The PDK used here is IHP SG13G2 with a modified .lib file: the timing, capacitance and power values were changed, while the .lef, .gds and wire RC files are unchanged. All results below are for the modified .lib, and differ from what the original PDK gives.

$ cat src/rtl/approx_err_monitor.sv
// Error-statistics monitor for approximate 32-bit adders: compares each beat's
// approximate sum against the exact sum and accumulates count / max / summed error.
module approx_err_monitor #(
    parameter int CNT_W = 16,
    parameter int ACC_W = 49
) (
    input  logic             clk,
    input  logic             rst,
    input  logic             start,
    input  logic [CNT_W-1:0] num_samples,
    input  logic             in_valid,
    output logic             in_ready,
    input  logic [31:0]      in_a,
    input  logic [31:0]      in_b,
    input  logic [32:0]      in_sum,
    output logic             busy,
    output logic             done,
    output logic [CNT_W-1:0] sample_count,
    output logic [CNT_W-1:0] err_count,
    output logic [32:0]      max_ed,
    output logic [ACC_W-1:0] sum_ed,
    output logic             sat
);

    typedef enum logic [1:0] {
        IDLE  = 2'd0,
        RUN   = 2'd1,
        DRAIN = 2'd2,
        DONE  = 2'd3
    } state_t;

    state_t             state_q;
    logic [CNT_W-1:0]   n_q;
    logic [CNT_W-1:0]   acc_cnt_q;

    logic               s1_vld_q;
    logic [31:0]        a_q;
    logic [31:0]        b_q;
    logic [32:0]        sum_q;

    logic               s2_vld_q;
    logic [32:0]        ed_q;

    logic [CNT_W-1:0]   sample_count_q;
    logic [CNT_W-1:0]   err_count_q;
    logic [32:0]        max_ed_q;
    logic [ACC_W-1:0]   sum_ed_q;
    logic               sat_q;

    logic               accept;
    logic               start_ok;
    logic [32:0]        exact_d;
    logic [32:0]        ed_d;
    logic [ACC_W:0]     sum_wide_d;

    assign in_ready = (state_q == RUN);
    assign busy     = (state_q == RUN) || (state_q == DRAIN);
    assign done     = (state_q == DONE);
    assign accept   = in_valid && in_ready;
    assign start_ok = start && ((state_q == IDLE) || (state_q == DONE));

    // Run control: the accept counter, not the stats, decides when input closes.
    always_ff @(posedge clk or posedge rst) begin
        if (rst) begin
            state_q   <= IDLE;
            n_q       <= '0;
            acc_cnt_q <= '0;
        end else begin
            case (state_q)
                IDLE, DONE: begin
                    if (start_ok) begin
                        n_q       <= num_samples;
                        acc_cnt_q <= '0;
                        state_q   <= (num_samples == '0) ? DONE : RUN;
                    end
                end
                RUN: begin
                    if (accept) begin
                        acc_cnt_q <= acc_cnt_q + CNT_W'(1);
                        if (acc_cnt_q == n_q - CNT_W'(1))
                            state_q <= DRAIN;
                    end
                end
                DRAIN: begin
                    if (!s1_vld_q && !s2_vld_q)
                        state_q <= DONE;
                end
                default: state_q <= IDLE;
            endcase
        end
    end

    // S1: capture the beat.
    always_ff @(posedge clk or posedge rst) begin
        if (rst) begin
            s1_vld_q <= 1'b0;
            a_q      <= '0;
            b_q      <= '0;
            sum_q    <= '0;
        end else begin
            s1_vld_q <= accept;
            if (accept) begin
                a_q   <= in_a;
                b_q   <= in_b;
                sum_q <= in_sum;
            end
        end
    end

    // S2: exact sum and absolute error distance.
    assign exact_d = {1'b0, a_q} + {1'b0, b_q};
    assign ed_d    = (exact_d >= sum_q) ? (exact_d - sum_q) : (sum_q - exact_d);

    always_ff @(posedge clk or posedge rst) begin
        if (rst) begin
            s2_vld_q <= 1'b0;
            ed_q     <= '0;
        end else begin
            s2_vld_q <= s1_vld_q;
            if (s1_vld_q)
                ed_q <= ed_d;
        end
    end

    // S3: one extra accumulator bit catches overflow past the clamp value.
    assign sum_wide_d = {1'b0, sum_ed_q} + {{(ACC_W-32){1'b0}}, ed_q};

    always_ff @(posedge clk or posedge rst) begin
        if (rst) begin
            sample_count_q <= '0;
            err_count_q    <= '0;
            max_ed_q       <= '0;
            sum_ed_q       <= '0;
            sat_q          <= 1'b0;
        end else if (start_ok) begin
            sample_count_q <= '0;
            err_count_q    <= '0;
            max_ed_q       <= '0;
            sum_ed_q       <= '0;
            sat_q          <= 1'b0;
        end else if (s2_vld_q) begin
            sample_count_q <= sample_count_q + CNT_W'(1);
            if (ed_q != '0)
                err_count_q <= err_count_q + CNT_W'(1);
            if (ed_q > max_ed_q)
                max_ed_q <= ed_q;
            if (sum_wide_d[ACC_W]) begin
                sum_ed_q <= '1;
                sat_q    <= 1'b1;
            end else begin
                sum_ed_q <= sum_wide_d[ACC_W-1:0];
            end
        end
    end

    assign sample_count = sample_count_q;
    assign err_count    = err_count_q;
    assign max_ed       = max_ed_q;
    assign sum_ed       = sum_ed_q;
    assign sat          = sat_q;

endmodule

$ cat config.mk
export PLATFORM = ihp-sg13g2
export DESIGN_NAME = approx_err_monitor
export DESIGN_NICKNAME = d
export VERILOG_FILES = /design/src/rtl/approx_err_monitor.sv
export SDC_FILE = /design/constraint.sdc
export NUM_CORES = 1
export LEC_CHECK = 0
export ABC_AREA = 1
export BUFFER_PORTS_ARGS = -buffer_cell sg13g2_buf_4
export CAP_MARGIN = 0
export CORE_ASPECT_RATIO = 1.4
export CORE_MARGIN = 22
export CORE_UTILIZATION = 43
export DETAILED_ROUTE_END_ITERATION = 7
export GPL_ROUTABILITY_DRIVEN = 0
export LIB_FILES = /design/modified/sg13g2_stdcell_typ_1p20V_25C.lib
export MAX_ROUTING_LAYER = Metal4
export PLACE_DENSITY_LB_ADDON = 0.25
export SLEW_MARGIN = 10
export SYNTH_ARGS = -nofsm -noshare
export SYNTH_HDL_FRONTEND = slang
export SYNTH_SLANG_ARGS = --single-unit
$ cat constraint.sdc
create_clock -name clk -period 6.2 [get_ports clk]
set_clock_uncertainty 0.05 [all_clocks]
set_input_delay 0.31 -clock clk [delete_from_list [all_inputs] [get_ports clk]]
set_output_delay 0.31 -clock clk [all_outputs]
set_load 0.005 [all_outputs]
$ cat ihp-sg13g2_excerpts/config.mk
# Some lines of ihp-sg13g2/config.mk
# The design's config.mk overrides what is set with ?=.
export DONT_USE_CELLS += \
sg13g2_lgcp_1 \
sg13g2_sighold \
sg13g2_slgcp_1 \
sg13g2_dfrbp_2
export IO_PLACER_V ?= Metal2
export IO_PLACER_H ?= Metal3
export CORE_MARGIN ?= 17.5
export PLACE_DENSITY ?= 0.65
export MIN_ROUTING_LAYER    ?= Metal2
export MAX_ROUTING_LAYER    ?= Metal5
$ cat ihp-sg13g2_excerpts/tech.lef
# Some lines of ihp-sg13g2/lef/sg13g2_tech.lef
LAYER Metal2
  TYPE ROUTING ;
  DIRECTION VERTICAL ;
  PITCH 0.48 ;
  WIDTH 0.20 ;
END Metal2
LAYER Metal3
  TYPE ROUTING ;
  DIRECTION HORIZONTAL ;
  PITCH 0.42 ;
  WIDTH 0.20 ;
END Metal3
LAYER Metal4
  TYPE ROUTING ;
  DIRECTION VERTICAL ;
  PITCH 0.48 ;
  WIDTH 0.20 ;
END Metal4
LAYER Metal5
  TYPE ROUTING ;
  DIRECTION HORIZONTAL ;
  PITCH 0.42 ;
  WIDTH 0.20 ;
END Metal5
# Some lines of ihp-sg13g2/lef/sg13g2_stdcell.lef
SITE CoreSite
  CLASS CORE ;
  SIZE 0.48 BY 3.78 ;
END CoreSite
$ cat ihp-sg13g2_excerpts/setRC.tcl
# Some lines of ihp-sg13g2/setRC.tcl
# kohm/um and pF/um, for estimates until the routed wires are extracted.
set_layer_rc -layer Metal2 -resistance 2.53519E-03 -capacitance 1.69121E-04
set_layer_rc -layer Metal3 -resistance 1.54329E-03 -capacitance 1.82832E-04
set_layer_rc -layer Metal4 -resistance 6.31424E-04 -capacitance 1.66454E-04
set_layer_rc -layer Metal5 -resistance 6.84051E-04 -capacitance 8.57431E-05
set_wire_rc -signal -resistance 2.07259E-03 -capacitance 1.73072E-04
set_wire_rc -clock -resistance 2.48603E-03 -capacitance 1.44812E-04
$ cat ihp-sg13g2_excerpts/modified/cells.lib
/* modified .lib: these are not the original PDK's values */
/* An excerpt, not the whole library; the values are the modified ones that the flow read. Cells:
   for some kinds of gate, the type with the most total area after synthesis of the first run. Some
   cells of the worst setup path after synthesis of the first run are included. Delay tables are
   given for some arcs of that path, cut to the rows and columns near its slews and loads. Where
   several tables fit an arc's edges, the slowest sets its delay; tables that set no delay on this
   path are left out. The other tables are samples, cut to their first index points. Other cells,
   attributes and tables are omitted. */
/* /design/modified/sg13g2_stdcell_typ_1p20V_25C.lib (modified) */
library (sg13g2_stdcell_typ_1p20V_25C) {
  delay_model : table_lookup;
  capacitive_load_unit (1,pf);
  leakage_power_unit : "1pW";
  time_unit : "1ns";
  voltage_unit : "1V";
  input_threshold_pct_fall : 50;
  input_threshold_pct_rise : 50;
  nom_voltage : 1.2;
  output_threshold_pct_fall : 50;
  output_threshold_pct_rise : 50;
  slew_lower_threshold_pct_fall : 20;
  slew_lower_threshold_pct_rise : 20;
  slew_upper_threshold_pct_fall : 80;
  slew_upper_threshold_pct_rise : 80;
  power_lut_template (POWER_7x7ds1) {
    variable_1 : input_transition_time;
    variable_2 : total_output_net_capacitance;
  }
  lu_table_template (TIMING_DELAY_7x7ds1) {
    variable_1 : input_net_transition;
    variable_2 : total_output_net_capacitance;
  }
  power_lut_template (passive_POWER_7x1ds1) {
    variable_1 : input_transition_time;
  }
  cell (sg13g2_a21oi_1) {
    area : 9.072;
    cell_leakage_power : 184.308;
    pin (Y) {
      direction : "output";
      function : "!((A1*A2)+B1)";
    }
    pin (A1) {
      direction : "input";
      capacitance : 0.00213988;
    }
    pin (A2) {
      direction : "input";
      capacitance : 0.00216514;
    }
    pin (B1) {
      direction : "input";
      capacitance : 0.00204359;
    }
  }
  cell (sg13g2_a21oi_2) {
    area : 14.5152;
    pin (Y) {
      direction : "output";
      function : "!((A1*A2)+B1)";
      timing () {
        related_pin : "A1";
        timing_sense : negative_unate;
        timing_type : combinational;
        cell_rise (TIMING_DELAY_7x7ds1) {
          index_1 ("0.0186, 0.0966, 0.174");
          index_2 ("0.001, 0.0468");
          values ( \
            "0.0371396, 0.155312", \
            "0.0585492, 0.183477", \
            "0.0698085, 0.207078" \
          );
        }
      }
    }
    pin (A1) {
      direction : "input";
      capacitance : 0.00412726;
    }
    pin (A2) {
      direction : "input";
      capacitance : 0.004317;
    }
    pin (B1) {
      direction : "input";
      capacitance : 0.00400448;
    }
  }
  cell (sg13g2_and2_1) {
    area : 9.072;
    cell_leakage_power : 137.61;
    pin (X) {
      direction : "output";
      function : "(A*B)";
      timing () {
        related_pin : "A";
        timing_sense : positive_unate;
        timing_type : combinational;
        cell_rise (TIMING_DELAY_7x7ds1) {
          index_1 ("0.0186, 0.0966, 0.174");
          index_2 ("0.001, 0.0234");
          values ( \
            "0.0477342, 0.097259", \
            "0.0709108, 0.121136", \
            "0.0861199, 0.13694" \
          );
        }
      }
    }
    pin (A) {
      direction : "input";
      capacitance : 0.00213575;
    }
    pin (B) {
      direction : "input";
      capacitance : 0.00213034;
    }
  }
  cell (sg13g2_buf_1) {
    area : 7.2576;
    cell_leakage_power : 126.865;
    pin (X) {
      direction : "output";
      function : "A";
    }
    pin (A) {
      direction : "input";
      capacitance : 0.00185598;
    }
  }
  cell (sg13g2_buf_16) {
    area : 45.36;
    pin (X) {
      direction : "output";
      function : "A";
      timing () {
        related_pin : "A";
        timing_sense : positive_unate;
        timing_type : combinational;
        cell_rise (TIMING_DELAY_7x7ds1) {
          index_1 ("0.0186, 0.0966, 0.174");
          index_2 ("0.001, 0.3744, 0.624");
          values ( \
            "0.0453354, 0.105253, 0.140942", \
            "0.0758241, 0.136709, 0.172323", \
            "0.0956011, 0.158118, 0.193575" \
          );
        }
      }
    }
    pin (A) {
      direction : "input";
      capacitance : 0.0139809;
    }
  }
  cell (sg13g2_dfrbpq_1) {
    area : 48.9888;
    cell_leakage_power : 474.78;
    pin (Q) {
      direction : "output";
      function : "IQ";
      timing () {
        related_pin : "CLK";
        timing_sense : non_unate;
        timing_type : rising_edge;
        cell_rise (TIMING_DELAY_7x7ds1) {
          index_1 ("0.0186, 0.0966, 0.174");
          index_2 ("0.001, 0.0234, 0.039");
          values ( \
            "0.15006, 0.212694, 0.254277", \
            "0.186128, 0.249314, 0.291009", \
            "0.21077, 0.27384, 0.315524" \
          );
        }
      }
    }
    pin (CLK) {
      direction : "input";
      capacitance : 0.00185569;
      internal_power () {
        rise_power (passive_POWER_7x1ds1) {
          index_1 ("0.0186, 0.0966");
          values ( \
            "0.00916884, 0.00884821" \
          );
        }
      }
    }
    pin (D) {
      direction : "input";
      capacitance : 0.000951145;
    }
    pin (RESET_B) {
      direction : "input";
      capacitance : 0.00340806;
    }
    ff (IQ,IQN) {
      clear : "RESET_B'";
      clocked_on : "CLK";
      next_state : "D";
    }
  }
  cell (sg13g2_inv_1) {
    area : 5.4432;
    cell_leakage_power : 105.215;
    pin (Y) {
      direction : "output";
      function : "!(A)";
    }
    pin (A) {
      direction : "input";
      capacitance : 0.00226529;
    }
  }
  cell (sg13g2_inv_2) {
    area : 7.2576;
    pin (Y) {
      direction : "output";
      function : "!(A)";
      timing () {
        related_pin : "A";
        timing_sense : negative_unate;
        timing_type : combinational;
        cell_fall (TIMING_DELAY_7x7ds1) {
          index_1 ("0.0186, 0.0966");
          index_2 ("0.001, 0.0468");
          values ( \
            "0.0117659, 0.0487335", \
            "0.0232683, 0.0797293" \
          );
        }
      }
    }
    pin (A) {
      direction : "input";
      capacitance : 0.00448316;
    }
  }
  cell (sg13g2_mux2_1) {
    area : 18.144;
    cell_leakage_power : 312.851;
    pin (X) {
      direction : "output";
      function : "(!S*A0)+(S*A1)";
      timing () {
        related_pin : "A0";
        timing_sense : positive_unate;
        timing_type : combinational;
        cell_rise (TIMING_DELAY_7x7ds1) {
          index_1 ("0.0186, 0.0966, 0.174");
          index_2 ("0.001, 0.0234, 0.039");
          values ( \
            "0.0567666, 0.107509, 0.139404", \
            "0.0822841, 0.133266, 0.16523", \
            "0.0996486, 0.151272, 0.183339" \
          );
        }
      }
    }
    pin (A0) {
      direction : "input";
      capacitance : 0.00247469;
    }
    pin (A1) {
      direction : "input";
      capacitance : 0.0025673;
    }
    pin (S) {
      direction : "input";
      capacitance : 0.00449478;
    }
  }
  cell (sg13g2_nand2_1) {
    area : 7.2576;
    cell_leakage_power : 70.6837;
    pin (Y) {
      direction : "output";
      function : "!(A*B)";
      internal_power () {
        related_pin : "B";
        rise_power (POWER_7x7ds1) {
          index_1 ("0.0186, 0.0966, 0.174");
          index_2 ("0.001, 0.0234, 0.039");
          values ( \
            "0.00157288, 0.00169185, 0.00167195", \
            "0.00144987, 0.00158208, 0.00158627", \
            "0.00154368, 0.00153236, 0.00156228" \
          );
        }
      }
    }
    pin (A) {
      direction : "input";
      capacitance : 0.00279935;
    }
    pin (B) {
      direction : "input";
      capacitance : 0.00288878;
    }
  }
  cell (sg13g2_nand3_1) {
    area : 9.072;
    pin (Y) {
      direction : "output";
      function : "!(A*B*C)";
      timing () {
        related_pin : "A";
        timing_sense : negative_unate;
        timing_type : combinational;
        cell_fall (TIMING_DELAY_7x7ds1) {
          index_1 ("0.0186, 0.0966");
          index_2 ("0.001, 0.0234");
          values ( \
            "0.0347044, 0.142392", \
            "0.0548423, 0.171494" \
          );
        }
      }
    }
    pin (A) {
      direction : "input";
      capacitance : 0.00279338;
    }
    pin (B) {
      direction : "input";
      capacitance : 0.00291921;
    }
    pin (C) {
      direction : "input";
      capacitance : 0.00288979;
    }
  }
  cell (sg13g2_nor2_1) {
    area : 7.2576;
    cell_leakage_power : 134.336;
    pin (Y) {
      direction : "output";
      function : "!(A+B)";
    }
    pin (A) {
      direction : "input";
      capacitance : 0.00249336;
    }
    pin (B) {
      direction : "input";
      capacitance : 0.00239363;
    }
  }
  cell (sg13g2_nor2b_2) {
    area : 12.7008;
    pin (Y) {
      direction : "output";
      function : "!(A+!B_N)";
      timing () {
        related_pin : "A";
        timing_sense : negative_unate;
        timing_type : combinational;
        cell_rise (TIMING_DELAY_7x7ds1) {
          index_1 ("0.0186, 0.0966");
          index_2 ("0.001, 0.0468");
          values ( \
            "0.0270353, 0.146888", \
            "0.0451487, 0.177974" \
          );
        }
      }
    }
    pin (A) {
      direction : "input";
      capacitance : 0.00465075;
    }
    pin (B_N) {
      direction : "input";
      capacitance : 0.00219799;
    }
  }
  cell (sg13g2_o21ai_1) {
    area : 9.072;
    cell_leakage_power : 183.628;
    pin (Y) {
      direction : "output";
      function : "!((A1+A2)*B1)";
      timing () {
        related_pin : "A2";
        timing_sense : negative_unate;
        timing_type : combinational;
        cell_fall (TIMING_DELAY_7x7ds1) {
          index_1 ("0.0186, 0.0966, 0.174");
          index_2 ("0.001, 0.0234");
          values ( \
            "0.0239867, 0.0815405", \
            "0.038165, 0.102932", \
            "0.0459155, 0.120568" \
          );
        }
      }
      internal_power () {
        related_pin : "B1";
        rise_power (POWER_7x7ds1) {
          index_1 ("0.0186, 0.0966");
          index_2 ("0.001, 0.0234, 0.039");
          values ( \
            "0.0022785, 0.00296946, 0.0029592", \
            "0.00207216, 0.00265191, 0.00270434" \
          );
        }
      }
    }
    pin (A1) {
      direction : "input";
      capacitance : 0.0023938;
    }
    pin (A2) {
      direction : "input";
      capacitance : 0.00237183;
    }
    pin (B1) {
      direction : "input";
      capacitance : 0.00227884;
    }
  }
  cell (sg13g2_or2_1) {
    area : 9.072;
    cell_leakage_power : 210.258;
    pin (X) {
      direction : "output";
      function : "(A+B)";
      timing () {
        related_pin : "A";
        timing_sense : positive_unate;
        timing_type : combinational;
        cell_rise (TIMING_DELAY_7x7ds1) {
          index_1 ("0.0186, 0.0966");
          index_2 ("0.001, 0.0234, 0.039");
          values ( \
            "0.042275, 0.0917557, 0.124331", \
            "0.0701478, 0.120021, 0.152636" \
          );
        }
      }
    }
    pin (A) {
      direction : "input";
      capacitance : 0.0021725;
    }
    pin (B) {
      direction : "input";
      capacitance : 0.00202147;
    }
  }
  cell (sg13g2_xnor2_1) {
    area : 14.5152;
    cell_leakage_power : 348.633;
    pin (Y) {
      direction : "output";
      function : "!(A^B)";
    }
    pin (A) {
      direction : "input";
      capacitance : 0.00416012;
    }
    pin (B) {
      direction : "input";
      capacitance : 0.00376535;
    }
  }
  cell (sg13g2_xor2_1) {
    area : 14.5152;
    pin (X) {
      direction : "output";
      function : "(A^B)";
      timing () {
        related_pin : "B";
        timing_sense : positive_unate;
        timing_type : combinational;
        when : "!A";
        cell_rise (TIMING_DELAY_7x7ds1) {
          index_1 ("0.0186, 0.0966");
          index_2 ("0.001, 0.0234, 0.039");
          values ( \
            "0.0538983, 0.14641, 0.210396", \
            "0.0764467, 0.170522, 0.23505" \
          );
        }
      }
    }
    pin (A) {
      direction : "input";
      capacitance : 0.0042515;
    }
    pin (B) {
      direction : "input";
      capacitance : 0.00380035;
    }
  }
}
The following results are with the modified .lib, not the original.
[After elaboration in Yosys (flattened, before gate mapping)]
Index checks and enable logic that the tools add are counted.
Storage, ports and cells
  latch bits: 0
  logic and storage cells: 78
  output and inout port bits: 118
  bits in registers: 281
  memories: 0
  ROM bits: 0
  input port bits: 117
  RAM bits: 0
Cells by class
  shift-type cells: 0
  mux-type cells: 24
  add/subtract/negate cells: 8
  divide/modulo/power cells: 0
  bitwise gates (word level): 0
  $lt $le $gt $ge: 2
  reduce and logical (&&, ||, !) cells: 22
  eq/ne operators: 8
  multiply operators: 0
Operator list (count)
  49-bit 2-to-1 mux: 3
  33-bit 2-to-1 mux: 4
  16-bit 2-to-1 mux: 7
  33-bit subtractor: 2
  49-bit by 33-bit adder with 50-bit output: 1
  16-bit by 1-bit adder with 16-bit output, second input constant: 3
  32-bit by 32-bit adder with 33-bit output: 1
  33-bit >= comparator: 1
  33-bit > comparator: 1
  33-bit nonzero test: 1
  16-bit one-hot mux with 2 select lines: 1
  16-bit equality test: 1
  16-bit logical NOT: 1
  16-bit by 1-bit subtractor with 16-bit output, second input constant: 1
  2-bit 2-to-1 mux: 5
  2-bit nonzero test: 5
  2-bit AND reduction: 4
  2-bit by 1-bit inequality test with 1-bit output, second input constant: 3
  2-bit one-hot mux with 3 select lines: 1
  2-bit equality test, second input constant: 2
  4-bit AND reduction: 1
  1-bit logical AND: 3
  1-bit 2-to-1 mux: 3
  3-bit AND reduction: 1
  other kinds (6): 8

[Depth between registers and ports, before layout]
Gate-level depths: netlist of the first run.
  depth in word-level cells: 5
  mapped depth: 41
  depth with buffers taken out: 37

[Least setup slack after synthesis of the first run]
OpenSTA, ideal clock, no wires.
  path type: reg2reg
  from: reg ed_q[1]
  to: reg sum_ed_q[11], in the netlist sum_ed[11]
  setup time: 0.115 ns
  path buffers: 6
  stages on the path, launching flop included: 42
  data arrival time: 2.167 ns
  required time: 6.035 ns
  setup slack: 3.868 ns
  clock period less this slack: 2.332 ns
  cells stage by stage: dfrbpq_1 buf_16 xor2_1 nand2b_2 o21ai_1 inv_2 a21oi_2 o21ai_1 a21oi_2 o21ai_1 nor2b_2 nor2_2 inv_2 nand3_1 nand3_1 nand2_2 nor2b_2 o21ai_1 [... 6 more ...] o21ai_1 nand2_2 o21ai_1 nand2_2 o21ai_1 a21oi_2 o21ai_1 buf_4 nand2_2 o21ai_1 buf_8 nand3_1 buf_4 nor3_2 buf_2 buf_4 o21ai_1 o21ai_1
On the way
  cells in the longest elaborated chain, start to end: 4
Ends and longest elaborated chain
  start: declaration: RTL line 42  | logic [32:0] ed_q;
  start signal: assignment: RTL line 117  | ed_q <= '0;
  start signal: assignment: RTL line 121  | ed_q <= ed_d;
  49-bit by 33-bit adder with 50-bit output: RTL line 126  | assign sum_wide_d = {1'b0, sum_ed_q} + {{(ACC_W-32){1'b0}}, ed_q};
  49-bit 2-to-1 mux: RTL line 147  | if (sum_wide_d[ACC_W]) begin
  49-bit 2-to-1 mux: RTL line 141  | end else if (s2_vld_q) begin
  49-bit 2-to-1 mux: RTL line 135  | end else if (start_ok) begin
  end signal: assignment: RTL line 151  | sum_ed_q <= sum_wide_d[ACC_W-1:0];
  end: declaration: RTL line 47  | logic [ACC_W-1:0] sum_ed_q;
No other way between the ends. The select of a mux whose other input is x is not followed.
A chain may end at the register's enable or synchronous reset.

[Worst setup path in the final report of the first run]
Ends and elaborated chain as after synthesis.

[Use of the excerpt's cells after synthesis of the first run]
Instances and area
  dfrbpq_1: count 281, total area 13765.9 um^2
  o21ai_1: count 397, total area 3601.6 um^2
  nand2_1: count 459, total area 3331.2 um^2
  inv_1: count 413, total area 2248.0 um^2
  nor2_1: count 238, total area 1727.3 um^2
  mux2_1: count 94, total area 1705.5 um^2
  xnor2_1: count 97, total area 1408.0 um^2
  buf_1: count 104, total area 754.8 um^2
  a21oi_1: count 72, total area 653.2 um^2
  nand3_1: count 60, total area 544.3 um^2
  xor2_1: count 25, total area 362.9 um^2
  buf_16: count 5, total area 226.8 um^2
  a21oi_2: count 10, total area 145.2 um^2
  and2_1: count 10, total area 90.7 um^2
  or2_1: count 6, total area 54.4 um^2
  nor2b_2: count 4, total area 50.8 um^2
  inv_2: count 3, total area 21.8 um^2
  types not in the excerpt (17): count 253, total area 2720.8 um^2
  total: count 2531, total area 33413.2 um^2

[Cell delays on the worst setup path before layout of the first run]
OpenSTA, ideal clock, no wires.
Start of the path
  path type: reg2reg
  clock arrival at the launching flip-flop: 0.0000 ns
Arc by arc
  dfrbpq_1: arc CLK -> Q, transitions rise -> rise, slew at the input 0.0000 ns, load 0.0142 pF, arc delay 0.1783 ns, output arrival 0.1783 ns
  buf_16: arc A -> X, transitions rise -> rise, slew at the input 0.0652 ns, load 0.0193 pF, arc delay 0.0665 ns, output arrival 0.2448 ns
  xor2_1: arc B -> X, transitions rise -> rise, slew at the input 0.0170 ns, load 0.0093 pF, arc delay 0.0878 ns, output arrival 0.3326 ns
  nand2b_2: arc B -> Y, transitions rise -> fall, slew at the input 0.0768 ns, load 0.0022 pF, arc delay 0.0366 ns, output arrival 0.3692 ns
  o21ai_1: arc B1 -> Y, transitions fall -> rise, slew at the input 0.0246 ns, load 0.0091 pF, arc delay 0.0347 ns, output arrival 0.4039 ns
  inv_2: arc A -> Y, transitions rise -> fall, slew at the input 0.0764 ns, load 0.0042 pF, arc delay 0.0238 ns, output arrival 0.4277 ns
  a21oi_2: arc A1 -> Y, transitions fall -> rise, slew at the input 0.0155 ns, load 0.0063 pF, arc delay 0.0499 ns, output arrival 0.4776 ns
  o21ai_1: arc A2 -> Y, transitions rise -> fall, slew at the input 0.0472 ns, load 0.0079 pF, arc delay 0.0478 ns, output arrival 0.5254 ns
  a21oi_2: arc A1 -> Y, transitions fall -> rise, slew at the input 0.0400 ns, load 0.0069 pF, arc delay 0.0586 ns, output arrival 0.5839 ns
  o21ai_1: arc A2 -> Y, transitions rise -> fall, slew at the input 0.0494 ns, load 0.0083 pF, arc delay 0.0492 ns, output arrival 0.6331 ns
  nor2b_2: arc A -> Y, transitions fall -> rise, slew at the input 0.0412 ns, load 0.0047 pF, arc delay 0.0423 ns, output arrival 0.6754 ns
  nor2_2: arc B -> Y, transitions rise -> fall, slew at the input 0.0367 ns, load 0.0066 pF, arc delay 0.0285 ns, output arrival 0.7039 ns
  [... 18 more ...]
  o21ai_1: arc A2 -> Y, transitions fall -> rise, slew at the input 0.0400 ns, load 0.0032 pF, arc delay 0.0500 ns, output arrival 1.5632 ns
  buf_4: arc A -> X, transitions rise -> rise, slew at the input 0.0434 ns, load 0.0128 pF, arc delay 0.0759 ns, output arrival 1.6392 ns
  nand2_2: arc A -> Y, transitions rise -> fall, slew at the input 0.0254 ns, load 0.0051 pF, arc delay 0.0305 ns, output arrival 1.6697 ns
  o21ai_1: arc A2 -> Y, transitions fall -> rise, slew at the input 0.0286 ns, load 0.0071 pF, arc delay 0.0645 ns, output arrival 1.7342 ns
  buf_8: arc A -> X, transitions rise -> rise, slew at the input 0.0654 ns, load 0.0253 pF, arc delay 0.0714 ns, output arrival 1.8056 ns
  nand3_1: arc A -> Y, transitions rise -> fall, slew at the input 0.0228 ns, load 0.0029 pF, arc delay 0.0450 ns, output arrival 1.8507 ns
  buf_4: arc A -> X, transitions fall -> fall, slew at the input 0.0424 ns, load 0.0201 pF, arc delay 0.0706 ns, output arrival 1.9213 ns
  nor3_2: arc C -> Y, transitions fall -> rise, slew at the input 0.0251 ns, load 0.0022 pF, arc delay 0.0472 ns, output arrival 1.9684 ns
  buf_2: arc A -> X, transitions rise -> rise, slew at the input 0.0496 ns, load 0.0133 pF, arc delay 0.0729 ns, output arrival 2.0413 ns
  buf_4: arc A -> X, transitions rise -> rise, slew at the input 0.0324 ns, load 0.0250 pF, arc delay 0.0793 ns, output arrival 2.1207 ns
  o21ai_1: arc A2 -> Y, transitions rise -> fall, slew at the input 0.0344 ns, load 0.0022 pF, arc delay 0.0301 ns, output arrival 2.1507 ns
  o21ai_1: arc B1 -> Y, transitions fall -> rise, slew at the input 0.0233 ns, load 0.0009 pF, arc delay 0.0167 ns, output arrival 2.1675 ns
At the end point
  data arrival time: 2.1675 ns
  required time: 6.0350 ns
  setup slack: 3.8676 ns

The following results are with the modified .lib, not the original.
==> metrics.csv, run 1 <==
stage,metric,value,unit
timing,final hold vios,0,
drt,top layer in use,Metal4,
floorplanning,Tap Count,0,
finish,ANT cells,0,
drt,Avg WL per Cell,24.9,um
timing,measured slew at the worst slew-check pin,0.306,ns
clock_network,worst-case clock buffer depth,3,
finish,final std cells w/o fill,2814,
setup_path,CP Data Required Time,6.23,ns
clock_network,"CTS clk-pin slew, worst paths",0.02,ns
drt,via count,16600,
setup_path,slowest CP cell,dfrbpq_1,
clock_network,clock sink total,281,
synthesis,Mapped Avg Cell Area,13.2,um2
setup_path,"Arr. time, crit path",3.04,ns
clock_network,CTS buffer count,45,
timing,post-layout min period,3.01,ns
drt,Metal3 wire len,31400,um
floorplanning,# rows,87,
synthesis,synthesized flop and latch total,281,
place,placed insts,2763,
clock_network,Root Driver,buf_16,
drt,first drt pass iteration count,5,
clock_network,CTS tree,done,
floorplanning,top-level I/O count,235,
drt,Routed Antenna Nets,0,
timing,Slew headroom,87.8,%
place,DP HPWL,58800,um
clock_network,CTS resizes,0,
global_route,initial antenna violation count,0,
timing,max-fanout violation count,0,
finish,layout cell share with drive strength beyond 1,11.6,%
synthesis,synth unique cells,34,
finish,Fill cells,4549,
drt,DR iter-0 viols,818,
setup_path,worst-path fanout max,8,
floorplanning,Die Area,105000,um2
timing,Max Fclk,0.332,GHz
timing,Max Slew Vio Count,0,
synthesis,register area share after synthesis,41.2,%
timing,setup violators final,0,
finish,Nets,2927,
finish,P&R area growth vs syn,16.0,%
drt,wl on Metal2,35700,um
global_route,gr usage total,12.1,%
place,# port buffers,234,
timing,RSZ-0062 raised after global routing,no,
drt,routed wl Metal4,3110,um
setup_path,Slowest Stage Delay on Critical Path,0.22,ns
global_route,largest net degree at the start of global routing,9,
floorplanning,Initial Util,43.2,%
timing,period utilization,48.6,%
hold_path,Hold Crit Class,input pin to flop,
floorplanning,height of the chip,374,um
synthesis,Synth Instances,2531,
drt,# DRC,0,
clock_network,Worst-Skew Late Latency,0.20,ns
finish,"most common cell after layout, fill and taps aside",nand2_1,
synthesis,Ys Warns,1,
setup_path,Setup crit end kind,flop,
clock_network,H-tree depth,3,
global_route,vias in the first global route,16400,
finish,most frequent cells in the layout,"nand2_1, inv_1, o21ai_1, dfrbpq_1, nor2_1",
clock_network,CTS Hold Bufs,0,
setup_path,critical path class,flop to flop,
clock_network,# Post-CTS Setup Buffers,0,
drt,vias per inst,5.90,
setup_path,most numerous cell on the critical path,o21ai_1,
floorplanning,Core Region,77300,um2
floorplanning,Chip Width,280,um
drt,WL final,70200,um
outcome,status,completed,
synthesis,Post-Syn Area,33400,um2
setup_path,crit start category,flop,
global_route,global route overflow,0,
timing,setup TNS,0,ns
synthesis,Syn Nets,2648,
flow_run,max-cap viol count,0,
global_route,first-pass GRT wire length,108000,um
## synth_stat cells
library cell / instances / area [um2]
nand2_1: 459 / 3330
inv_1: 413 / 2250
o21ai_1: 397 / 3600
dfrbpq_1: 281 / 13800
nor2_1: 238 / 1730
buf_1: 104 / 755
xnor2_1: 97 / 1410
mux2_1: 94 / 1710
a21oi_1: 72 / 653
nand3_1: 60 / 544
nor2b_1: 48 / 435
nor3_1: 35 / 318
nand2b_1: 29 / 263
a21o_1: 26 / 330
xor2_1: 25 / 363
a22oi_1: 21 / 228
nand4_1: 20 / 218
nor4_1: 19 / 207
nor2_2: 11 / 120
a21oi_2: 10 / 145
and2_1: 10 / 90.7
nand2_2: 10 / 109
buf_4: 8 / 116
or2_1: 6 / 54.4
buf_16: 5 / 227
nand3b_1: 5 / 63.5
a221oi_1: 4 / 58.1
and3_1: 4 / 50.8
buf_2: 4 / 36.3
buf_8: 4 / 94.3
nand2b_2: 4 / 58.1
nor2b_2: 4 / 50.8
inv_2: 3 / 21.8
nor3_2: 1 / 16.3
## routing by layer
metal	track usage (%)	vias up
Metal5	-	-
Metal4	0.356	0
Metal3	13.9	454
Metal2	21.4	7331
Metal1	-	8810
## final timing paths
| kind | start | end | slack (ns) | depth (start not counted) |
|---|---|---|---|---|
| max | ed_q[1]$_DFFE_PP0P_ | sum_ed[11]$_DFFE_PP0P_ | 3.19 | 38 |
| min | in_sum[18] | sum_q[18]$_DFFE_PP0P_ | 0.18 | 3 |
| max reg2reg | ed_q[1]$_DFFE_PP0P_ | sum_ed[11]$_DFFE_PP0P_ | 3.19 | 38 |
| min reg2reg | sum_q[18]$_DFFE_PP0P_ | sum_q[18]$_DFFE_PP0P_ | 0.20 | 2 |
| max in group asynchronous | rst | max_ed[14]$_DFFE_PP0P_ | 4.57 | 10 |
| min in group asynchronous | rst | a_q[25]$_DFFE_PP0P_ | 0.26 | 2 |
## sequential cells by signal, indices dropped and copies added (netlist names), 32 cells and up
signal	cells
b_q	32
sum_ed	49
a_q	32
ed_q	33
sum_q	33
max_ed	33
## critical path, delay by kind of cell (launching register included)
| family | cells | cell delay (ns) |
|---|---|---|
| xor+xnor | 1 | 0.12 |
| simple gates | 15 | 0.94 |
| flops | 1 | 0.22 |
| buf+inv | 5 | 0.49 |
| compound gates | 17 | 1.06 |
## kinds of logic (layout without fill, tap and decap cells)
logic type,count (synthesis),after routing,share of synthesized area (%)
buffers and inverters,541,824,10.5
AND/OR/NAND/NOR,963,963,22.9
XOR/XNOR,122,122,5.30
AO/OA/AOI/OAI,530,530,15.0
multiplexers,94,94,5.10
flip-flops,281,281,41.2
## cell type report
cell class / instances / area (um2) / share of cell area (%)
multi-input cells: 1709 / 16200 / 41.7
flip-flops and latches: 281 / 13800 / 35.5
repair buffers: 357 / 4290 / 11.1
clock buffers: 51 / 2280 / 5.87
inverters: 416 / 2270 / 5.86
## stage by stage
stage | instance area, um2 | util, % | setup WS [ns] | hold slack, ns
floorplan | 33400 | - | 3.47 | 0.130
global placement | 36500 | 47.2 | 3.31 | 0.191
detailed placement | 36500 | 47.2 | 3.20 | 0.194
CTS | 38800 | 50.1 | 3.20 | 0.146
global route | 38800 | 50.1 | 2.88 | 0.149
finish | 38800 | 50.1 | 3.19 | 0.183
Power of run 1 is not shown: default switching activity piles up to over one toggle a cycle in this logic, so the estimate is an artifact.
==> run 2, diff against run 1 <==
ABC_AREA = 0   (was 1)
clock period = 2.5 ns   (was 6.2 ns; I/O delays follow)
The following results are with the modified .lib, not the original.
==> run 2 against run 1 <==
- flip-flop and latch count did not move
- highest routed layer unchanged
- fmax rose by 14%
- utilization rose by 2.2 points
- setup slack got worse by 3.3 ns
- via count rose by 28%
- the run now ends with setup timing unresolved
- hold slack got worse by 0.12 ns
- die area rose by 17%
- count of clock-buffer cells in the layout did not move
- non-clock buffer count rose by 539
- cell count rose by 22%
- register-to-register slack got worse by 3.3 ns
==> metrics.csv, run 2 <==
stage,metric,value,unit,change
pwr,P_leak,4.70,uW,
timing,slack of the critical path,-0.151,ns,-3.34 ns
hold_path,Hold Crit Class,input pin to flop,,
synthesis,Ys Warns,1,,unchanged
drt,via count,21300,,+28%
outcome,failing checks,setup timing,,
timing,setup violators final,32,,+32
synthesis,leading post-synthesis cells by cell area,"dfrbpq_1, o21ai_1, buf_1, mux2_1, xnor2_1",,
timing,setup TNS,-2.49,ns,-2.49 ns
floorplanning,Chip Width,302,um,+7.9%
finish,layout cell share with drive strength beyond 1,11.8,%,+0.15 points
place,# port buffers,234,,unchanged
place,"worst slack, placed",-0.193,ns,-3.39 ns
synthesis,Syn Nets,3038,,+15%
floorplanning,top-level I/O count,235,,unchanged
synthesis,Synth Instances,2921,,+15%
timing,period utilization,106,%,+57 points
timing,Max Slew Vio Count,0,,unchanged
global_route,first-pass GRT wire length,140000,um,+30%
flow_run,max-cap viol count,0,,unchanged
drt,vias per inst,6.19,,+5.0%
synthesis,ys flop type,dfrbpq_1,,
setup_path,crit start category,flop,,
clock_network,worst-case clock buffer depth,3,,unchanged
floorplanning,# rows,95,,+9.2%
setup_path,Setup crit end kind,flop,,
clock_network,CTS buffer count,45,,unchanged
clock_network,Root Driver,buf_16,,
global_route,vias in the first global route,20900,,+27%
clock_network,clock sink total,281,,unchanged
setup_path,"Arr. time, crit path",2.69,ns,-0.35 ns
hold_path,Worst Min Path Start,start,,
finish,Fill cells,5239,,+15%
hold_path,hold path depth,3,,unchanged
global_route,global route overflow,0,,unchanged
pwr,Power Density,441,nW/um2,
synthesis,top post-synthesis cells by count,"buf_1, o21ai_1, dfrbpq_1",,
setup_path,critical path class,flop to flop,,
global_route,initial antenna violation count,0,,unchanged
pwr,Max rail drop VDD,9.15,mV,
finish,ANT cells,0,,unchanged
timing,max-fanout violation count,0,,unchanged
finish,fin area,48400,um2,+25%
synthesis,most common cell in the netlist,buf_1,,
setup_path,reg2reg setup slack,-0.15,ns,-3.34 ns
finish,Nets,3555,,+21%
finish,P&R area growth vs syn,20.9,%,
global_route,gr usage total,13.1,%,+1.0 points
synthesis,Mapped Avg Cell Area,13.7,um2,+3.7%
timing,post-layout min period,2.65,ns,-0.360 ns
timing,measured slew at the worst slew-check pin,0.351,ns,+0.0455 ns
global_route,largest net degree at the start of global routing,9,,unchanged
drt,Metal3 wire len,38300,um,+22%
drt,DR iter-0 viols,1124,,+37%
clock_network,CTS tree,done,,
setup_path,reg2reg end,ed_q[19]$_DFFE_PP0P_,,
finish,max reg flops,49,,unchanged
place,Area after DPL,42800,um2,+17%
place,DP HPWL,72400,um,+23%
floorplanning,Tap Count,0,,unchanged
timing,final hold vios,0,,unchanged
setup_path,worst-path fanout max,5,,-3
drt,Avg WL per Cell,26.3,um,+5.4%
floorplanning,Core Region,92400,um2,+19%
setup_path,FF-to-FF path depth,26,,-32%
drt,Routed Antenna Nets,0,,unchanged
floorplanning,height of the chip,405,um,+8.3%
drt,routed wl Metal4,4080,um,+31%
floorplanning,Die Area,122000,um2,+17%
synthesis,post-synth top area cell,dfrbpq_1,,
timing,Slew headroom,86.0,%,-1.8 points
outcome,status,"finished, violations left",,
drt,wl on Metal2,48100,um,+35%
drt,WL final,90500,um,+29%
hold_path,Hold EP,state_q[0]$_DFFE_PP0P_,,
synthesis,area share of the largest cell type after synthesis,34.4,%,-6.8 points
synthesis,synth unique cells,37,,+8.8%
finish,"most common cell after layout, fill and taps aside",buf_1,,
drt,# DRC,0,,unchanged
synthesis,synthesized flop and latch total,281,,unchanged
setup_path,CP Data Required Time,2.54,ns,-3.69 ns
clock_network,H-tree depth,3,,unchanged
setup_path,Critical R2R Launch,a_q[1]$_DFFE_PP0P_,,
timing,RSZ-0062 raised after global routing,yes,,
drt,first drt pass iteration count,5,,unchanged
clock_network,"CTS clk-pin slew, worst paths",0.02,ns,about the same
synthesis,Post-Syn Area,40000,um2,+20%
timing,Max Fclk,0.377,GHz,+14%
synthesis,register area share after synthesis,34.4,%,-6.8 points
timing,WHS,0.0642,ns,-0.118 ns
floorplanning,Initial Util,43.3,%,+0.080 points
clock_network,Worst-Skew Late Latency,0.21,ns,about the same
finish,most frequent cells in the layout,"buf_1, o21ai_1, dfrbpq_1, nand2_1",,
-- run 2: changes by cell type after synthesis, moves of 34 or more --
cell / delta
nor3_1: +37
or2_1: +44
o21ai_1: -106
a221oi_1: +48
nand2_1: -204
mux2_1: +38
buf_1: +227
and2_1: +71
inv_1: -308
a21oi_1: +150
buf_2: +43
xnor2_1: +53
nand3_1: +34
xor2_1: +61
-- run 2: power by group --
group	switching, uW	total, uW	internal [uW]
Combinational	4630	9900	5270
Clock	1210	4030	2820
Sequential	916	7410	6490
Total	6750	21300	14600
-- run 2: through the flow --
| stage | util [%] | power [uW] | cells |
|---|---|---|---|
| 6_report | 52.3 | 21300 | 3442 |
| 4_1_cts | 51.9 | 21100 | 3422 |
| 5_1_grt | 52.3 | 22800 | 3442 |
| 2_1_floorplan | - | 13900 | 2921 |
| 3_5_place_dp | 46.4 | 16500 | 3152 |
| 3_3_place_gp | 46.4 | 16300 | 3152 |
-- run 2: timing repair --
action                                 CTS  global route
setup endpoints to repair               32            82
pin swaps                               28            61
hold buffers                           113             0
gates resized for setup                 36            51
setup buffers                          113            49
endpoints found under the hold margin  113             0
-- run 2: cell families after synthesis --
logic type / Yosys count / share of synthesized area, %
muxes: 134 / 6.09
and+or+nand+nor: 1083 / 24.0
buffers and inverters: 531 / 10.6
AOI/OAI and AO/OA: 656 / 16.3
DFF: 281 / 34.4
xor gates and xnor gates: 236 / 8.57
-- run 2: final cells by class --
class / instances / area (um2) / area share, %
multi-input combinational: 2109 / 22100 / 45.8
sequential: 281 / 13800 / 28.5
timing repair buffer: 896 / 9590 / 19.8
clock buffer: 51 / 2280 / 4.70
inverter: 105 / 573 / 1.19
-- run 2: worst max-delay path by stage --
stage                        from              endpoint  slack, ns  cells after the start
2_1_floorplan  b_q[3]$_DFFE_PP0P_  ed_q[29]$_DFFE_PP0P_       0.03                     26
3_5_place_dp   a_q[1]$_DFFE_PP0P_  ed_q[19]$_DFFE_PP0P_      -0.19                     25
6_report       a_q[1]$_DFFE_PP0P_  ed_q[19]$_DFFE_PP0P_      -0.15                     26
4_1_cts        b_q[1]$_DFFE_PP0P_  ed_q[27]$_DFFE_PP0P_      -0.12                     35
3_3_place_gp   a_q[1]$_DFFE_PP0P_  ed_q[31]$_DFFE_PP0P_      -0.09                     26
5_1_grt        a_q[1]$_DFFE_PP0P_  ed_q[19]$_DFFE_PP0P_      -0.37                     26
-- run 2: critical path, stage by stage (launching register included) --
cell and delay (ns):
dfrbpq_2 0.17, buf_1 0.07, buf_2 0.08, a22oi_1 0.09, buf_1 0.07, o21ai_1 0.06, nand2_1 0.06, a221oi_1 0.15
buf_1 0.08, a221oi_1 0.05, o21ai_1 0.10, a221oi_1 0.11, buf_2 0.09, o21ai_1 0.02, nand4_1 0.11, buf_2 0.10
a221oi_1 0.13, buf_2 0.10, buf_1 0.06, o21ai_1 0.03, a221oi_1 0.12, buf_4 0.12, buf_8 0.06, mux2_1 0.11
a221oi_1 0.15, xor2_1 0.11, a21oi_1 0.06
-- run 2: layer usage --
| layer | global-route usage, % | up-vias | share of wire (%) |
|---|---|---|---|
| Metal5 | - | - | 0 |
| Metal4 | 0.441 | 0 | 4.5 |
| Metal3 | 14.4 | 655 | 42 |
| Metal2 | 24.1 | 9626 | 53 |
| Metal1 | - | 11000 | - |
Note: power is estimated with default switching activity, not from simulation.
==> run 3, diff against run 2 <==
CORE_MARGIN = unset   (was 22)
GPL_TIMING_DRIVEN = 0   (was unset)
SETUP_SLACK_MARGIN = 0.3   (was unset)
The following results are with the modified .lib, not the original.
==> run 3 against run 2 <==
- via count grew 6.2%
- utilization grew 2.6 points
- critical path type unchanged
- routed wire length grew 13%
- flip-flop and latch count is the same
- fmax shrank 9.4%
- register-to-register slack lost 0.27 ns
- the flow still finishes with violations (setup timing)
- sequential share of layout area shrank 1.4 points
- cell area grew 5.0%
- clock power grew 1%
==> metrics.csv, run 3 (synthesis gave the netlist of run 2 again) <==
stage,metric,value,unit,change
outcome,status,"finished, violations left",,
outcome,failing checks,setup timing,,
setup_path,worst-path fanout max,8,,+3
setup_path,slowest CP cell,a221oi_1,,
setup_path,Critical R2R Launch,b_q[0]$_DFFE_PP0P_,,
timing,setup violators final,68,,+110%
setup_path,Slowest Stage Delay on Critical Path,0.19,ns,+0.02 ns
timing,Max Slew Vio Count,0,,unchanged
floorplanning,Chip Width,293,um,-3.0%
drt,# DRC,0,,unchanged
drt,DR iter-0 viols,1662,,+48%
timing,RSZ-0062 raised after global routing,yes,,
hold_path,Hold EP,sum_q[32]$_DFFE_PP0P_,,
setup_path,FF-to-FF path depth,30,,+15%
floorplanning,Core Region,92400,um2,unchanged
drt,Avg WL per Cell,28.3,um,+7.6%
setup_path,crit start category,flop,,
setup_path,crit path from,b_q[0]$_DFFE_PP0P_,,
global_route,largest net degree at the start of global routing,11,,+2
clock_network,H-tree depth,3,,unchanged
hold_path,hold path depth,3,,unchanged
timing,post-layout min period,2.93,ns,+0.275 ns
floorplanning,Tap Count,0,,unchanged
drt,Routed Antenna Nets,0,,unchanged
timing,WHS,0.0466,ns,-0.0177 ns
drt,vias per inst,6.27,,+1.2%
timing,Max Fclk,0.342,GHz,-9.4%
place,"worst slack, placed",-0.951,ns,-0.758 ns
finish,Nets,3726,,+4.8%
clock_network,Worst-Skew Late Latency,0.20,ns,about the same
finish,fin area,50800,um2,+5.0%
pwr,P_int,15200,uW,+4.1%
pwr,Max rail drop VDD,13.3,mV,+45%
timing,final hold vios,0,,unchanged
global_route,initial antenna violation count,0,,unchanged
finish,P&R area growth vs syn,27.0,%,
floorplanning,Initial Util,43.3,%,unchanged
hold_path,Hold Crit Class,input pin to flop,,
setup_path,"Arr. time, crit path",2.97,ns,+0.28 ns
finish,ANT cells,0,,unchanged
flow_run,max-cap viol count,0,,unchanged
global_route,gr usage total,15.5,%,+2.4 points
pwr,sw frac,32.0,%,+0.42 points
finish,most frequent cells in the layout,"buf_1, o21ai_1, dfrbpq_1, buf_4, nand2_1",,
pwr,Power Density,440,nW/um2,-0.26%
place,placed insts,3290,,+4.4%
finish,max reg flops,49,,unchanged
floorplanning,height of the chip,396,um,-2.2%
clock_network,CTS buffer count,45,,unchanged
hold_path,Worst Min Path Start,in_sum[32],,
setup_path,CP Data Required Time,2.54,ns,about the same
timing,period utilization,117,%,+11 points
pwr,sequential power share,31.1,%,-3.6 points
floorplanning,# rows,95,,unchanged
clock_network,Root Driver,buf_16,,
place,# port buffers,233,,-0.43%
finish,"most common cell after layout, fill and taps aside",buf_1,,
global_route,first-pass GRT wire length,153000,um,+9.6%
setup_path,reg2reg end,ed_q[29]$_DFFE_PP0P_,,
drt,WL final,102000,um,+13%
pwr,P_sw,7160,uW,+6.1%
place,Area after DPL,44400,um2,+3.6%
drt,via count,22600,,+6.2%
pwr,combinational share of power,50.7,%,+4.3 points
timing,slack of the critical path,-0.426,ns,-0.275 ns
global_route,global route overflow,0,,unchanged
place,DP HPWL,80400,um,+11%
global_route,vias in the first global route,21700,,+3.9%
timing,Slew headroom,81.7,%,-4.3 points
timing,max-fanout violation count,0,,unchanged
setup_path,Setup crit end kind,flop,,
floorplanning,Die Area,116000,um2,-5.1%
clock_network,"CTS clk-pin slew, worst paths",0.02,ns,about the same
setup_path,critical path class,flop to flop,,
setup_path,reg2reg setup slack,-0.43,ns,-0.27 ns
pwr,part of the power in the clock network,18.2,%,-0.7 points
clock_network,worst-case clock buffer depth,3,,unchanged
finish,layout cell share with drive strength beyond 1,14.3,%,+2.5 points
clock_network,CTS tree,done,,
pwr,P_leak,4.49,uW,-4.5%
finish,Final Util,55.0,%,+2.6 points
finish,final std cells w/o fill,3613,,+5.0%
floorplanning,top-level I/O count,235,,unchanged
drt,first drt pass iteration count,5,,unchanged
timing,measured slew at the worst slew-check pin,0.459,ns,+0.108 ns
clock_network,clock sink total,281,,unchanged
-- run 3: per-layer routing --
layer / global-route usage, % / up-vias / routed length (um)
Metal3: 15.7 / 892 / 40500
Metal5: - / - / 0
Metal2: 29.8 / 10400 / 54400
Metal1: - / 11400 / -
Metal4: 1.09 / 0 / 7350
-- run 3: cell type report --
class | instances | area (um2)
buffer | 426 | 3990
clock buffer | 51 | 2280
fill | 5151 | 41600
inverter | 105 | 575
multi-input combinational | 2109 | 22200
sequential | 281 | 13800
timing repair buffer | 641 | 8020
-- run 3: worst max path at each step --
stage | slack (ns) | end | depth (start not counted)
after CTS | -0.43 | ed_q[29]$_DFFE_PP0P_ | 29
after floorplan | 0.08 | ed_q[29]$_DFFE_PP0P_ | 26
after detailed placement | -0.95 | ed_q[19]$_DFFE_PP0P_ | 30
after global placement | -0.52 | ed_q[29]$_DFFE_PP0P_ | 24
final | -0.43 | ed_q[29]$_DFFE_PP0P_ | 30
after global routing | -0.64 | ed_q[29]$_DFFE_PP0P_ | 30
-- run 3: through the flow --
step / setup TNS (ns) / total power [uW]
after floorplan: 0 / 13900
after global placement: -11.10 / 16500
after detailed placement: -35.80 / 17000
after CTS: -11.43 / 22000
after global routing: -26.20 / 23800
final: -13.10 / 22400
-- run 3: critical path, delay by kind of cell, from the launching register on --
kind                      cells  cell delay [ns]
buffers and inverters        13             0.98
AOI/OAI and AO/OA             9             0.97
and+or+nand+nor               6             0.38
DFF                           1             0.17
muxes                         1             0.14
xor gates and xnor gates      1             0.11
-- run 3: power by group through the flow --
stage                     Sequential [uW]  Combinational [uW]  Clock (uW)
final                                6940               11300        4070
after detailed placement             6960               10100           0
after global routing                 7040               12500        4280
after CTS                            6950               10900        4100
after global placement               6950                9560           0
after floorplan                      6830                7030           0
-- run 3: timing repair --
item,in CTS,in global routing
hold buffers,112,0
pin swaps,42,45
resized for setup,102,56
setup buffers,123,36
endpoints found under the hold margin,112,0
endpoints found under the setup margin,82,107
